--- src/rtl/mdu.sv ---
// rtl/mdu.sv - iterative multiply/divide unit with HI/LO registers
package cpu_types_pkg;
    typedef logic [31:0] word_t;
    typedef logic [63:0] dword_t;
endpackage

module mdu
    import cpu_types_pkg::*;
(
    input  logic        CLK,
    input  logic        RST,
    input  logic        start,
    input  logic [1:0]  op,
    input  logic [31:0] port_a,
    input  logic [31:0] port_b,
    input  logic        hi_we,
    input  logic        lo_we,
    input  logic [31:0] wdata,
    output logic        busy,
    output logic        done,
    output logic [31:0] hi,
    output logic [31:0] lo
);

    typedef enum logic [1:0] {
        S_IDLE = 2'd0,
        S_RUN  = 2'd1,
        S_DONE = 2'd2
    } state_t;

    state_t state, next_state;

    logic [1:0] op_q;
    word_t      a_q;
    word_t      opnd_q;
    word_t      part_hi;
    word_t      part_lo;
    logic       a_neg_q;
    logic       b_neg_q;
    logic       div_zero_q;
    logic [4:0] cnt;
    logic       last;

    logic       signed_in;
    logic       a_neg_in;
    logic       b_neg_in;
    word_t      a_mag_in;
    word_t      b_mag_in;

    logic [32:0] mul_sum;
    logic [32:0] div_r;
    logic [32:0] div_diff;
    word_t       nxt_hi;
    word_t       nxt_lo;
    dword_t      prod;
    logic        res_neg;
    word_t       fin_hi;
    word_t       fin_lo;

    assign last = (cnt == 5'd31);

    // State register
    always_ff @(posedge CLK) begin
        if (RST) begin
            state <= S_IDLE;
        end else begin
            state <= next_state;
        end
    end

    // Next-state and status outputs; busy/done decode straight from the state
    always_comb begin
        next_state = state;
        busy       = 1'b0;
        done       = 1'b0;
        case (state)
            S_IDLE: begin
                if (start) begin
                    next_state = S_RUN;
                end
            end
            S_RUN: begin
                busy = 1'b1;
                if (last) begin
                    next_state = S_DONE;
                end
            end
            S_DONE: begin
                done       = 1'b1;
                next_state = S_IDLE;
            end
            default: begin
                next_state = S_IDLE;
            end
        endcase
    end

    // Operand magnitudes at start; signed ops iterate on absolute values
    always_comb begin
        signed_in = ~op[0];
        a_neg_in  = signed_in & port_a[31];
        b_neg_in  = signed_in & port_b[31];
        a_mag_in  = a_neg_in ? (~port_a + 32'd1) : port_a;
        b_mag_in  = b_neg_in ? (~port_b + 32'd1) : port_b;
    end

    // One iteration step: shift-add multiply or restoring divide
    always_comb begin
        mul_sum  = {1'b0, part_hi} + (part_lo[0] ? {1'b0, opnd_q} : 33'd0);
        div_r    = {part_hi, part_lo[31]};
        // bit 32 of the difference is the borrow: the partial remainder is
        // always below twice the divisor, so a non-negative result fits 32 bits
        div_diff = div_r - {1'b0, opnd_q};
        if (!op_q[1]) begin
            nxt_hi = mul_sum[32:1];
            nxt_lo = {mul_sum[0], part_lo[31:1]};
        end else if (!div_diff[32]) begin
            nxt_hi = div_diff[31:0];
            nxt_lo = {part_lo[30:0], 1'b1};
        end else begin
            nxt_hi = div_r[31:0];
            nxt_lo = {part_lo[30:0], 1'b0};
        end
    end

    // Sign correction and special cases applied to the last step's result
    always_comb begin
        prod    = {nxt_hi, nxt_lo};
        res_neg = a_neg_q ^ b_neg_q;
        if (!op_q[1]) begin
            if (res_neg) begin
                prod = ~prod + 64'd1;
            end
            fin_hi = prod[63:32];
            fin_lo = prod[31:0];
        end else if (div_zero_q) begin
            fin_hi = a_q;
            fin_lo = 32'hFFFF_FFFF;
        end else begin
            fin_lo = res_neg ? (~nxt_lo + 32'd1) : nxt_lo;
            fin_hi = a_neg_q ? (~nxt_hi + 32'd1) : nxt_hi;
        end
    end

    // Datapath: operand latch, iteration, result write-back, MTHI/MTLO
    always_ff @(posedge CLK) begin
        if (RST) begin
            op_q       <= 2'b00;
            a_q        <= '0;
            opnd_q     <= '0;
            part_hi    <= '0;
            part_lo    <= '0;
            a_neg_q    <= 1'b0;
            b_neg_q    <= 1'b0;
            div_zero_q <= 1'b0;
            cnt        <= '0;
            hi         <= '0;
            lo         <= '0;
        end else begin
            case (state)
                S_IDLE: begin
                    if (start) begin
                        op_q       <= op;
                        a_q        <= port_a;
                        a_neg_q    <= a_neg_in;
                        b_neg_q    <= b_neg_in;
                        div_zero_q <= (port_b == 32'd0);
                        cnt        <= '0;
                        part_hi    <= '0;
                        // multiply walks multiplier bits out of part_lo;
                        // divide shifts dividend bits out of part_lo
                        part_lo    <= op[1] ? a_mag_in : b_mag_in;
                        opnd_q     <= op[1] ? b_mag_in : a_mag_in;
                    end else begin
                        if (hi_we) hi <= wdata;
                        if (lo_we) lo <= wdata;
                    end
                end
                S_RUN: begin
                    part_hi <= nxt_hi;
                    part_lo <= nxt_lo;
                    cnt     <= cnt + 5'd1;
                    if (last) begin
                        hi <= fin_hi;
                        lo <= fin_lo;
                    end
                end
                S_DONE: begin
                    if (hi_we) hi <= wdata;
                    if (lo_we) lo <= wdata;
                end
                default: begin
                    cnt <= '0;
                end
            endcase
        end
    end

endmodule

--- config.mk ---
export PLATFORM = ihp-sg13g2
export DESIGN_NAME = mdu
export DESIGN_NICKNAME = d
export VERILOG_FILES = /design/src/rtl/mdu.sv
export SDC_FILE = /design/constraint.sdc
export NUM_CORES = 1
export LEC_CHECK = 0
export ABC_CLOCK_PERIOD_IN_PS = 10000
export BUFFER_PORTS_ARGS = -buffer_cell sg13g2_buf_2
export CORE_UTILIZATION = 35
export CTS_CLUSTER_SIZE = 4
export DETAILED_ROUTE_END_ITERATION = 10
export PLACE_DENSITY_LB_ADDON = 0.12
export REMOVE_ABC_BUFFERS = 1
export SYNTH_ARGS = -nofsm -noshare
export SYNTH_HDL_FRONTEND = slang
export SYNTH_SLANG_ARGS = --single-unit
--- constraint.sdc ---
create_clock -name CLK -period 10 [get_ports CLK]
set_input_delay 0.5 -clock CLK [delete_from_list [all_inputs] [get_ports CLK]]
set_output_delay 0.5 -clock CLK [all_outputs]
set_load 0.05 [all_outputs]
==> summary.txt, run 1 <==
Critical path
  • Worst Path Buf+Inv: 3
  • Crit-path max FO: 8
  • R2r worst-path depth: 19
  • Worst path required time: ~10 ns
  • Reg2reg setup slack: around 5.2 ns
  • Crit path max-delay family: compound AO/OA/AOI/OAI gates
  • Startpoint Class: register
  • Reg-to-reg startpoint: part_lo[31]
  • Critical-path cell list: nand2b_1, a221oi_1, or4_1, a221oi_1, a21oi_2, o21ai_1, a22oi_1, buf_1, buf_1, o21ai_1, nand3_1, buf_1, nor2_1, and4_1, nand2_2, o21ai_1, xnor2_1, a221oi_1, a221oi_1
  • Slowest stage delay, CP: about 0.56 ns
  • R2R Path End: hi[18]
  • Crit Path Category: reg2reg
  • CP endpoint kind: register
  • Worst Path Arrival: 4.89 ns
  • Critical path's slowest cell: o21ai_1
  • Most common cell on crit path: a221oi_1

GRT
  • Metal3 usage: 0.186
  • Gr ovfl total: 0
  • GRT Max-Usage Layer: Metal2
  • Largest net degree at the start of global routing: 9
  • Metal4 usage: 0.00396
  • First-pass GRT wire length: ~170000 um
  • GR Layer Usage Metal2: 0.264
  • Vias in the first global route: around 23000
  • GRT Total Usage: 0.112
  • Initial antenna violation count: 0

Die
  • Initial core utilization: 0.356
  • Die Y: around 360 um
  • Ports: around 170
  • Std cell rows: 86
  • Die area: 133000 um^2
  • Well tap count: 0
  • Die Span X: 365 um
  • Core area: ~110000 um^2

Layout
  • Storage element area: around 9900 um^2
  • Final core utilization: 0.398
  • Synthesis-to-finish area growth: 11.8%
  • Layout cell share with drive strength beyond 1: 0.0766
  • N_diodes: 0
  • Total Nets Final: 3521
  • Fill cell count: roughly 7000
  • Area of the multi-input gates: ~24000 um^2

Power
  • Clock power frac: 0.417
  • Power density cells: ~74 nW/um^2
  • Gate power share: 0.200
  • Sequential Power Share: 0.383
  • Peak VDD IR: roughly 0.0018 V
  • Switch share: 0.260
  • Cell-internal power: 0.00232 W
  • Leakage: 4180 nW
  • Net Switching: between 0.0008 and 0.0009 W
  • Total power: 0.00314 W

Run
  • Max-cap violations: 0

Route
  • Routed wire length: 117000 um
  • Vias: around 23000
  • Vias per cell: 6.66
  • First-pass iteration count of the detailed router: 5
  • Post-DRT Antenna Nets: 0
  • # DRC: 0
  • Post-route Metal2 wirelength: slightly below 60000 um
  • WL Metal3: approximately 53000 um
  • Metal4 WL post-DR: about 5700 um
  • Initial DRC count: 1606
  • Wire per inst: 34.1 um

STA
  • Tightest Pin Transition: about 0.67 ns
  • Peak Freq: between 200 and 250 MHz
  • RSZ-0062 raised after global routing: no
  • Final-report max-slew violation count: 0
  • Total negative slack: 0 ns
  • Period utilisation layout: 0.476
  • Max transition margin: 0.733
  • Final Hold Viols: 0
  • Final setup viols: 0
  • Max-fanout violation count: 0
  • Min cycle time layout: about 4.8 ns
  • Clock Skews: around 0.0079 ns

Min path
  • Worst min path class: reg2reg
  • Worst hold start: a_q[12]
  • WHS Endpoint: a_q[12]
  • Cells on Worst Hold Path: 2

Clocking
  • CTS Hold Bufs: 0
  • CTS Root Buffer Type: buf_16
  • # clock sinks: between 200 and 250
  • Clk Latency, worst-skew pair: 0.29 ns
  • Clock transition at path regs: about 0.02 ns
  • CTS max path bufs: 3
  • Post-cts sizing count: 0
  • CTS Buf Count: 60
  • Postcts setup bufs: 0
  • CTS tree: done
  • H-tree depth: 3

Logic synthesis
  • Top cells by count, synth: nand2_1, a21oi_1, buf_1, o21ai_1, nor2_1
  • Synth top area share: 0.261
  • Post-synth top area cell: dfrbpq_1
  • Sequential element share of the synthesized area: 0.261
  • Syn Inst Count: about 3100
  • Mean Syn Cell Area: around 12 um^2
  • Top_reg_cell synth: dfrbpq_1
  • FF+latch count, synth: about 200
  • YS warnings: 1
  • Largest cells by area after synthesis: dfrbpq_1, nand2_1, a21oi_1, o21ai_1, xnor2_1
  • Distinct cells, synth: 40
  • Mapped Area: between 30000 and 40000 um^2
  • Count leader, synth: nand2_1

Placed design
  • Port buffer count: ~170
  • Routability congestion estimate: roughly 0.55
  • HPWL Detailed: between 90000 and 100000 um

Status
  • Status: completed
-- worst max-delay path by stage --
stage               slack [ns]  cells after the start     end         from
CTS                       5.26                     19  hi[18]  part_lo[31]
global placement          5.40                     18  hi[27]  part_lo[31]
detailed placement        5.30                     19  hi[20]  part_lo[31]
global route              4.80                     19  hi[18]  part_lo[31]
floorplan                 4.78                     14  hi[18]      op_q[1]
finish                    5.24                     19  hi[18]  part_lo[31]
-- stage by stage --
| stage | area (um^2) | worst slack (ns) | hold slack [ns] | std cells |
|---|---|---|---|---|
| after global placement | 39600 | 5.40 | 0.287 | 3356 |
| after floorplan | 36000 | 4.78 | 0.269 | 2903 |
| after detailed placement | 39600 | 5.30 | 0.293 | 3356 |
| after CTS | 42600 | 5.26 | 0.299 | 3422 |
| final | 42600 | 5.24 | 0.297 | 3422 |
| after global routing | 42600 | 4.80 | 0.316 | 3422 |
-- registers in the layout, summed over array words and instances, names as in the netlist --
| register | cells |
|---|---|
| a_neg_q | 1 |
| a_q | 32 |
| b_neg_q | 1 |
| cnt | 5 |
| div_zero_q | 1 |
| hi | 32 |
| lo | 32 |
| op_q | 1 |
| opnd_q | 32 |
| part_hi | 32 |
| part_lo | 32 |
| state | 2 |
-- cell families (layout without fill, tap and decap cells) --
family | Yosys count | after routing | synth area share
DFF | 203 | 203 | 0.261
other | 1 | 203 | 0.000191
buffers and inverters | 531 | 646 | 0.110
muxes | 84 | 84 | 0.0400
and+or+nand+nor | 1286 | 1286 | 0.300
xor gates and xnor gates | 201 | 201 | 0.0766
AOI/OAI and AO/OA | 799 | 799 | 0.211
-- power by group through the flow --
stage / Clock, W / Sequential [W] / Combinational [W]
2_1_floorplan: 0 / 0.00124 / 0.000357
3_3_place_gp: 0 / 0.00121 / 0.000617
3_5_place_dp: 0 / 0.00121 / 0.000617
4_1_cts: 0.00131 / 0.00120 / 0.000620
5_1_grt: 0.00135 / 0.00121 / 0.000687
6_report: 0.00131 / 0.00120 / 0.000627
-- per-layer routing --
metal	part of all wire	vias up
Metal5	0.0016	-
Metal2	0.49	10700
Metal3	0.46	809
Metal1	-	11200
Metal4	0.048	21
-- cell type report --
| type | instances | share of cell area |
|---|---|---|
| Tie cell | 203 | 0.0346 |
| Clock inverter | 1 | 0.000128 |
| Clock buffer | 65 | 0.0692 |
| Inverter | 127 | 0.0164 |
| Multi-Input combinational cell | 2370 | 0.562 |
| Sequential cell | 203 | 0.233 |
| Timing Repair Buffer | 453 | 0.0843 |
-- worst register-to-register path, stage delays in order (launching register included) --
cell and delay (ns):
dfrbpq_1 0.32, nand2b_1 0.15, a221oi_1 0.12, or4_1 0.23, a221oi_1 0.44, a21oi_2 0.18, o21ai_1 0.27, a22oi_1 0.22
buf_1 0.20, buf_1 0.18, o21ai_1 0.56, nand3_1 0.28, buf_1 0.25, nor2_1 0.27, and4_1 0.29, nand2_2 0.13
o21ai_1 0.14, xnor2_1 0.13, a221oi_1 0.10, a221oi_1 0.16
-- cells in the final DEF, fill, tap and decap left out, types with 38 or more instances in the layout --
master,instances
or2_1,41
xnor2_1,147
and2_1,53
mux2_1,84
buf_16,65
nor4_1,39
dfrbpq_1,203
xor2_1,54
inv_1,125
buf_2,168
a21oi_1,307
nand2_1,403
a21o_1,55
nand3_1,96
nand4_1,49
tiehi,203
o21ai_1,276
nor2_1,248
nor2b_1,38
a22oi_1,76
nand2b_1,62
a221oi_1,81
buf_1,285
nor3_1,91
Power figures use the tool's default switching activity.
==> run 2, diff against run 1 <==
--- a/config.mk
+++ b/config.mk
@@ -5,7 +5,7 @@
 export SDC_FILE = /design/constraint.sdc
 export NUM_CORES = 1
 export LEC_CHECK = 0
-export ABC_CLOCK_PERIOD_IN_PS = 10000
+export ABC_CLOCK_PERIOD_IN_PS = 4300
 export BUFFER_PORTS_ARGS = -buffer_cell sg13g2_buf_2
 export CORE_UTILIZATION = 35
 export CTS_CLUSTER_SIZE = 4
==> constraint.sdc (replaced) <==
create_clock -name CLK -period 4.3 [get_ports CLK]
set_input_delay 0.215 -clock CLK [delete_from_list [all_inputs] [get_ports CLK]]
set_output_delay 0.215 -clock CLK [all_outputs]
set_load 0.05 [all_outputs]
==> run 2 against run 1 <==
  * Clock skew is 0.0022 ns higher
  * Non-clock buffer count is 33 higher
  * First-iteration DRC count is 8.5% lower
  * Register-to-register slack worse by 4.9 ns
  * Core utilization is 0.27 points higher
  * Largest cell class unchanged
  * Global-route usage hardly changed
  * Hold slack worse by 0.17 ns
  * Critical path depth is 1 higher
  * Critical path type unchanged
  * Critical endpoint is now lo[12]
  * Fmax is 19% higher
==> summary.txt, run 2 (synthesis results as in run 1) <==
Die
  • Std cell rows: 86 (unchanged)
  • Initial core utilization: 0.356 (unchanged)
  • Die Y: 365 um (unchanged)
  • Die area: 133000 um^2 (unchanged)
  • Core area: 107000 um^2 (unchanged)
  • Ports: 169 (unchanged)
  • Die Span X: 365 um (unchanged)
  • Well tap count: 0 (unchanged)

Clocking
  • CTS Root Buffer Type: buf_16
  • CTS Buf Count: 60 (unchanged)
  • CTS tree: done
  • # clock sinks: 203 (unchanged)
  • Clk Latency, worst-skew pair: 0.29 ns (about the same)
  • Clock transition at path regs: 0.02 ns (about the same)
  • CTS Hold Bufs: 0 (unchanged)
  • H-tree depth: 3 (unchanged)
  • CTS max path bufs: 3 (unchanged)

Layout
  • Most frequent cells in the layout: nand2_1, a21oi_1, buf_1
  • Synthesis-to-finish area growth: 12.6%
  • Final core utilization: 0.401 (+0.00270)
  • Layout cell share with drive strength beyond 1: 0.0799 (+0.00332)
  • N_diodes: 0 (unchanged)
  • Fill cell count: 7029 (-0.26%)
  • Total Nets Final: 3554 (+0.94%)
  • Commonest non-fill, non-tap cell in the layout: nand2_1

Power
  • Clock power frac: 0.416 (about the same)
  • Cell-internal power: 0.00540 W (+130%)
  • Total power: 0.00732 W (+130%)
  • Leakage: 4170 nW (-0.29%)
  • Gate power share: 0.203 (+0.003)
  • Power density cells: 171 nW/um^2 (+130%)
  • Net Switching: 0.00191 W (+130%)
  • Peak VDD IR: 0.0122 V (+570%)
  • Switch share: 0.261 (+0.00135)
  • Sequential Power Share: 0.381 (-0.002)

Critical path
  • Worst path required time: 4.44 ns (-5.70 ns)
  • R2r worst-path depth: 20 (+1)
  • Crit Path Category: reg2reg
  • Crit-path max FO: 8 (unchanged)
  • Reg-to-reg startpoint: part_hi[3]
  • Worst Setup SP: part_hi[3]
  • Startpoint Class: register
  • R2R Path End: lo[12]
  • Reg2reg setup slack: 0.31 ns (-4.93 ns)
  • CP endpoint kind: register
  • Worst Path Arrival: 4.13 ns (-0.76 ns)

STA
  • Max-fanout violation count: 0 (unchanged)
  • Final setup viols: 0 (unchanged)
  • Final-report max-slew violation count: 0 (unchanged)
  • Max transition margin: 0.803 (+0.0700)
  • Clock Skews: 0.0100 ns (+0.00215 ns)
  • Total negative slack: 0 ns (unchanged)
  • Period utilisation layout: 0.927 (+0.452)
  • Final Hold Viols: 0 (unchanged)
  • Min cycle time layout: 3.99 ns (-0.769 ns)
  • RSZ-0062 raised after global routing: no
  • Peak Freq: 251 MHz (+19%)
  • Tightest Pin Transition: 0.495 ns (-0.176 ns)

GRT
  • Vias in the first global route: 22900 (+1.6%)
  • Largest net degree at the start of global routing: 9 (unchanged)
  • Gr ovfl total: 0 (unchanged)
  • First-pass GRT wire length: 171000 um (+0.41%)
  • Initial antenna violation count: 1 (+1)
  • GRT Total Usage: 0.112 (+0.000318)

Run
  • Max-cap violations: 0 (unchanged)

Route
  • Wire per inst: 33.9 um (-0.69%)
  • Initial DRC count: 1469 (-8.5%)
  • Post-DRT Antenna Nets: 0 (unchanged)
  • First-pass iteration count of the detailed router: 5 (unchanged)
  • Routed wire length: 117000 um (+0.26%)
  • # DRC: 0 (unchanged)
  • Vias per cell: 6.62 (-0.50%)
  • Vias: 22900 (+0.46%)

Min path
  • Worst min path class: in2reg
  • Cells on Worst Hold Path: 3 (+1)
  • WHS Endpoint: a_q[4]
  • Worst hold start: port_a[4]

Placed design
  • Port buffer count: 168 (unchanged)
  • Routability congestion estimate: 0.544 (-1.1%)
  • HPWL Detailed: 98600 um (+0.22%)

Status
  • Status: completed
run 2: worst max-delay path, cell delays in order, from the launching register on:
cell	delay, ns
dfrbpq_1	0.24
xnor2_1	0.13
nand3_1	0.11
or4_1	0.24
a221oi_1	0.13
buf_1	0.17
a21oi_2	0.12
o21ai_1	0.27
a22oi_1	0.34
buf_2	0.20
buf_1	0.10
o21ai_1	0.15
buf_1	0.31
nand2_1	0.32
nor2_1	0.25
nand2_1	0.18
nor2_1	0.14
a21oi_1	0.11
xor2_1	0.10
nand2_1	0.08
a221oi_1	0.15
run 2: metrics by stage:
step                      worst slack, ns  instances  cell area, um^2  hold WS, ns
after floorplan                    -0.918       2903            36000        0.268
after global placement              0.312       3386            39900        0.291
after detailed placement            0.277       3386            39900        0.289
after CTS                           0.273       3452            42800       0.0747
after global routing              0.00990       3455            42900       0.0888
final                               0.313       3455            42900        0.126
run 2: power by group through the flow:
stage / clock, W / sequential, W / combinational [W]
detailed placement: 0 / 0.00281 / 0.00145
floorplan: 0 / 0.00288 / 0.000830
global route: 0.00316 / 0.00280 / 0.00162
finish: 0.00305 / 0.00279 / 0.00148
global placement: 0 / 0.00280 / 0.00145
CTS: 0.00306 / 0.00279 / 0.00146
run 2: cell type report:
type	count	area [um^2]	share of cell area
clock inverter	1	5.44	0.000127
multi-input combinational	2370	23900	0.558
inverter	127	700	0.0163
sequential	203	9940	0.232
tie	203	1470	0.0344
timing repair buffer	486	3870	0.0903
clock buffer	65	2950	0.0688
run 2: what timing repair did:
action,in CTS,in global routing
hold endpoints to repair,0,0
setup buffers,0,3
resized for setup,0,1
setup endpoints to repair,0,10
run 2: how the worst max path moves through the flow:
stage	to	slack, ns	cells past startpoint
floorplan	hi[18]	-0.92	14
detailed placement	hi[26]	0.28	21
global placement	hi[26]	0.31	21
CTS	hi[26]	0.27	21
global route	hi[13]	0.01	19
finish	lo[12]	0.31	20
run 2: layer usage:
metal | GRT usage | up-vias | share of wire | wire [um]
Metal4 | 0.00291 | 6 | 0.044 | 5120
Metal3 | 0.189 | 736 | 0.46 | 54300
Metal2 | 0.262 | 10900 | 0.49 | 57700
Metal1 | - | 11300 | - | -
Metal5 | 0.000283 | - | 0.00084 | 98
==> run 3, diff against run 2 <==
--- a/config.mk
+++ b/config.mk
@@ -5,6 +5,7 @@
 export SDC_FILE = /design/constraint.sdc
 export NUM_CORES = 1
 export LEC_CHECK = 0
+export ABC_AREA = 1
 export ABC_CLOCK_PERIOD_IN_PS = 4300
 export BUFFER_PORTS_ARGS = -buffer_cell sg13g2_buf_2
 export CORE_UTILIZATION = 35
==> run 3 against run 2 <==
  * The flow now finishes with violations (negative setup slack)
  * Combinational power grew 59%
  * Register-to-register slack got worse by 0.49 ns
  * Clock skew is 0.0038 ns higher
  * Non-clock buffer count grew 254
  * Critical path depth up 30
  * Fmax fell by 11%
  * Hold slack got worse by 0.0054 ns
  * Largest cell class unchanged
==> summary.txt, run 3 <==
Min path
  • Worst min path class: in2reg

Die
  • Die Y: 346 um (-5.3%)
  • Ports: 169 (unchanged)
  • Initial core utilization: 0.356 (about the same)
  • Die Span X: 346 um (-5.3%)
  • Well tap count: 0 (unchanged)
  • Std cell rows: 81 (-5.8%)
  • Core area: 94900 um^2 (-11%)
  • Die area: 119000 um^2 (-10%)

Layout
  • Design area: 42100 um^2 (-1.9%)
  • N_diodes: 0 (unchanged)
  • Fill cell count: 6215 (-12%)
  • Total Nets Final: 3706 (+4.3%)
  • Most frequent cells in the layout: buf_1, nand2_1, nor2_1
  • Layout Cells excl Fill: 3607 (+4.4%)
  • Commonest non-fill, non-tap cell in the layout: buf_1
  • Synthesis-to-finish area growth: 24.6%
  • Layout cell share with drive strength beyond 1: 0.159 (+0.0787)

Clocking
  • CTS Hold Bufs: 0 (unchanged)
  • CTS Root Buffer Type: buf_16
  • Clk Latency, worst-skew pair: 0.30 ns (about the same)
  • CTS Buf Count: 60 (unchanged)
  • # clock sinks: 203 (unchanged)
  • CTS max path bufs: 3 (unchanged)
  • CTS tree: done
  • H-tree depth: 3 (unchanged)
  • Clock transition at path regs: 0.02 ns (about the same)

Critical path
  • Most common cell on crit path: nand2_2
  • Worst path required time: 4.46 ns (+0.02 ns)
  • Crit-path max FO: 4 (-4)
  • CP endpoint kind: register
  • Startpoint Class: register
  • Worst Path Arrival: 4.63 ns (+0.50 ns)
  • Critical path's slowest cell: dfrbpq_2
  • Slowest stage delay, CP: 0.21 ns (-0.13 ns)
  • Crit Path Category: reg2reg

Power
  • Leakage: 3480 nW (-17%)
  • Peak VDD IR: 0.0100 V (-18%)
  • Total power: 0.00829 W (+13%)
  • Power density cells: 197 nW/um^2 (+15%)

Route
  • First-pass iteration count of the detailed router: 5 (unchanged)
  • Post-DRT Antenna Nets: 0 (unchanged)
  • Vias: 21600 (-5.5%)
  • Initial DRC count: 1365 (-7.1%)
  • Vias per cell: 5.99 (-9.5%)
  • Wire per inst: 30.6 um (-9.7%)
  • # DRC: 0 (unchanged)
  • Routed wire length: 110000 um (-5.8%)

Logic synthesis
  • Sequential element share of the synthesized area: 0.295 (+0.0335)
  • Largest cells by area after synthesis: dfrbpq_1, nand2_1, a21oi_1, nor2_1, o21ai_1
  • Mapped Area: 33800 um^2 (-11%)
  • Syn Inst Count: 2815 (-9.3%)
  • Top cells by count, synth: nand2_1, nor2_1, a21oi_1, inv_1, o21ai_1
  • Synth top area share: 0.295 (+0.0335)
  • Distinct cells, synth: 39 (-2.5%)
  • YS warnings: 1 (unchanged)
  • Top_reg_cell synth: dfrbpq_1
  • FF+latch count, synth: 203 (unchanged)
  • Post-synth top area cell: dfrbpq_1
  • Mean Syn Cell Area: 12.0 um^2 (-2.2%)
  • Count leader, synth: nand2_1

Placed design
  • Placed cell count: 3389 (+0.089%)
  • Placed inst area: 37100 um^2 (-7.0%)
  • Routability congestion estimate: 0.536 (-1.3%)
  • HPWL Detailed: 89800 um (-8.9%)
  • Port buffer count: 168 (unchanged)

STA
  • Min cycle time layout: 4.47 ns (+0.485 ns)
  • Fin worst setup slack: -0.172 ns (-0.485 ns)
  • Final Hold Viols: 0 (unchanged)
  • Max-fanout violation count: 0 (unchanged)
  • Max transition margin: 0.698 (-0.104)
  • Final setup viols: 26 (+26)
  • WHS: 0.121 ns (-0.00537 ns)
  • Final-report max-slew violation count: 0 (unchanged)
  • Peak Freq: 224 MHz (-11%)
  • Period utilisation layout: 1.04 (+0.113)
  • RSZ-0062 raised after global routing: yes
  • Tightest Pin Transition: 0.756 ns (+0.261 ns)
  • Clock Skews: 0.0138 ns (+0.00380 ns)

GRT
  • Gr ovfl total: 0 (unchanged)
  • GRT Total Usage: 0.118 (+0.00600)
  • Largest net degree at the start of global routing: 9 (unchanged)
  • First-pass GRT wire length: 160000 um (-6.8%)
  • Initial antenna violation count: 0 (-1)
  • Vias in the first global route: 21500 (-6.1%)

Status
  • Status: finished with violations
  • Violated checks: negative setup slack

Run
  • Max-cap violations: 0 (unchanged)
## run 3: cell families after synthesis
group,share of synthesized area
compound gates,0.179
xor+xnor,0.0417
buf+inv,0.131
flops,0.295
mux,0.0102
other cells,0.000215
simple gates,0.343
## run 3: critical path, delay by kind of cell (launching register included)
kind / cells / cell delay [ns]
flops: 1 / 0.21
compound gates: 2 / 0.23
simple gates: 40 / 3.08
buf+inv: 8 / 0.83
## run 3: layout make-up
cell class	count	area (um^2)	share of cell area
Clock buffer	65	2950	0.0701
Clock inverter	1	5.44	0.000129
Inverter	263	1500	0.0357
Multi-Input combinational cell	2132	20000	0.475
Sequential cell	203	9950	0.237
Tie cell	203	1470	0.0350
Timing Repair Buffer	740	6190	0.147
## run 3: what timing repair did
item                       4_1_cts  5_1_grt
resized for setup               18      163
setup buffers                  110       74
pin swaps                       15       84
setup endpoints to repair       31       57
## run 3: metrics by stage
step | TNS (ns) | setup slack, ns | utilization
after detailed placement | -6.40 | -0.435 | 0.391
after global routing | -11.35 | -0.471 | 0.443
after floorplan | -288.87 | -3.59 | -
after CTS | 0 | 0.00230 | 0.432
final | -2.06 | -0.172 | 0.443
after global placement | -8.56 | -0.511 | 0.391
## run 3: worst paths after layout
kind	startpoint	end	slack, ns	cells after the start
setup / recovery	opnd_q[1]	hi[16]	-0.17	50
hold / removal	port_a[13]	a_q[13]	0.12	3
setup reg to reg	opnd_q[1]	hi[16]	-0.17	50
hold reg to reg	cnt[2]	cnt[2]	0.29	2
## run 3: routing by layer
| layer | wire length (um) | part of all wire | track usage | vias to the layer above |
|---|---|---|---|---|
| Metal5 | 65 | 0.00059 | 0 | - |
| Metal4 | 5330 | 0.048 | 0.00481 | 11 |
| Metal3 | 50900 | 0.46 | 0.199 | 679 |
| Metal1 | - | - | - | 10800 |
| Metal2 | 54100 | 0.49 | 0.276 | 10100 |
## run 3: report_power, final
group	switching [W]	total, W	internal, W
combinational	0.00153	0.00236	0.000834
sequential	0.0000917	0.00288	0.00279
clock	0.000860	0.00305	0.00219
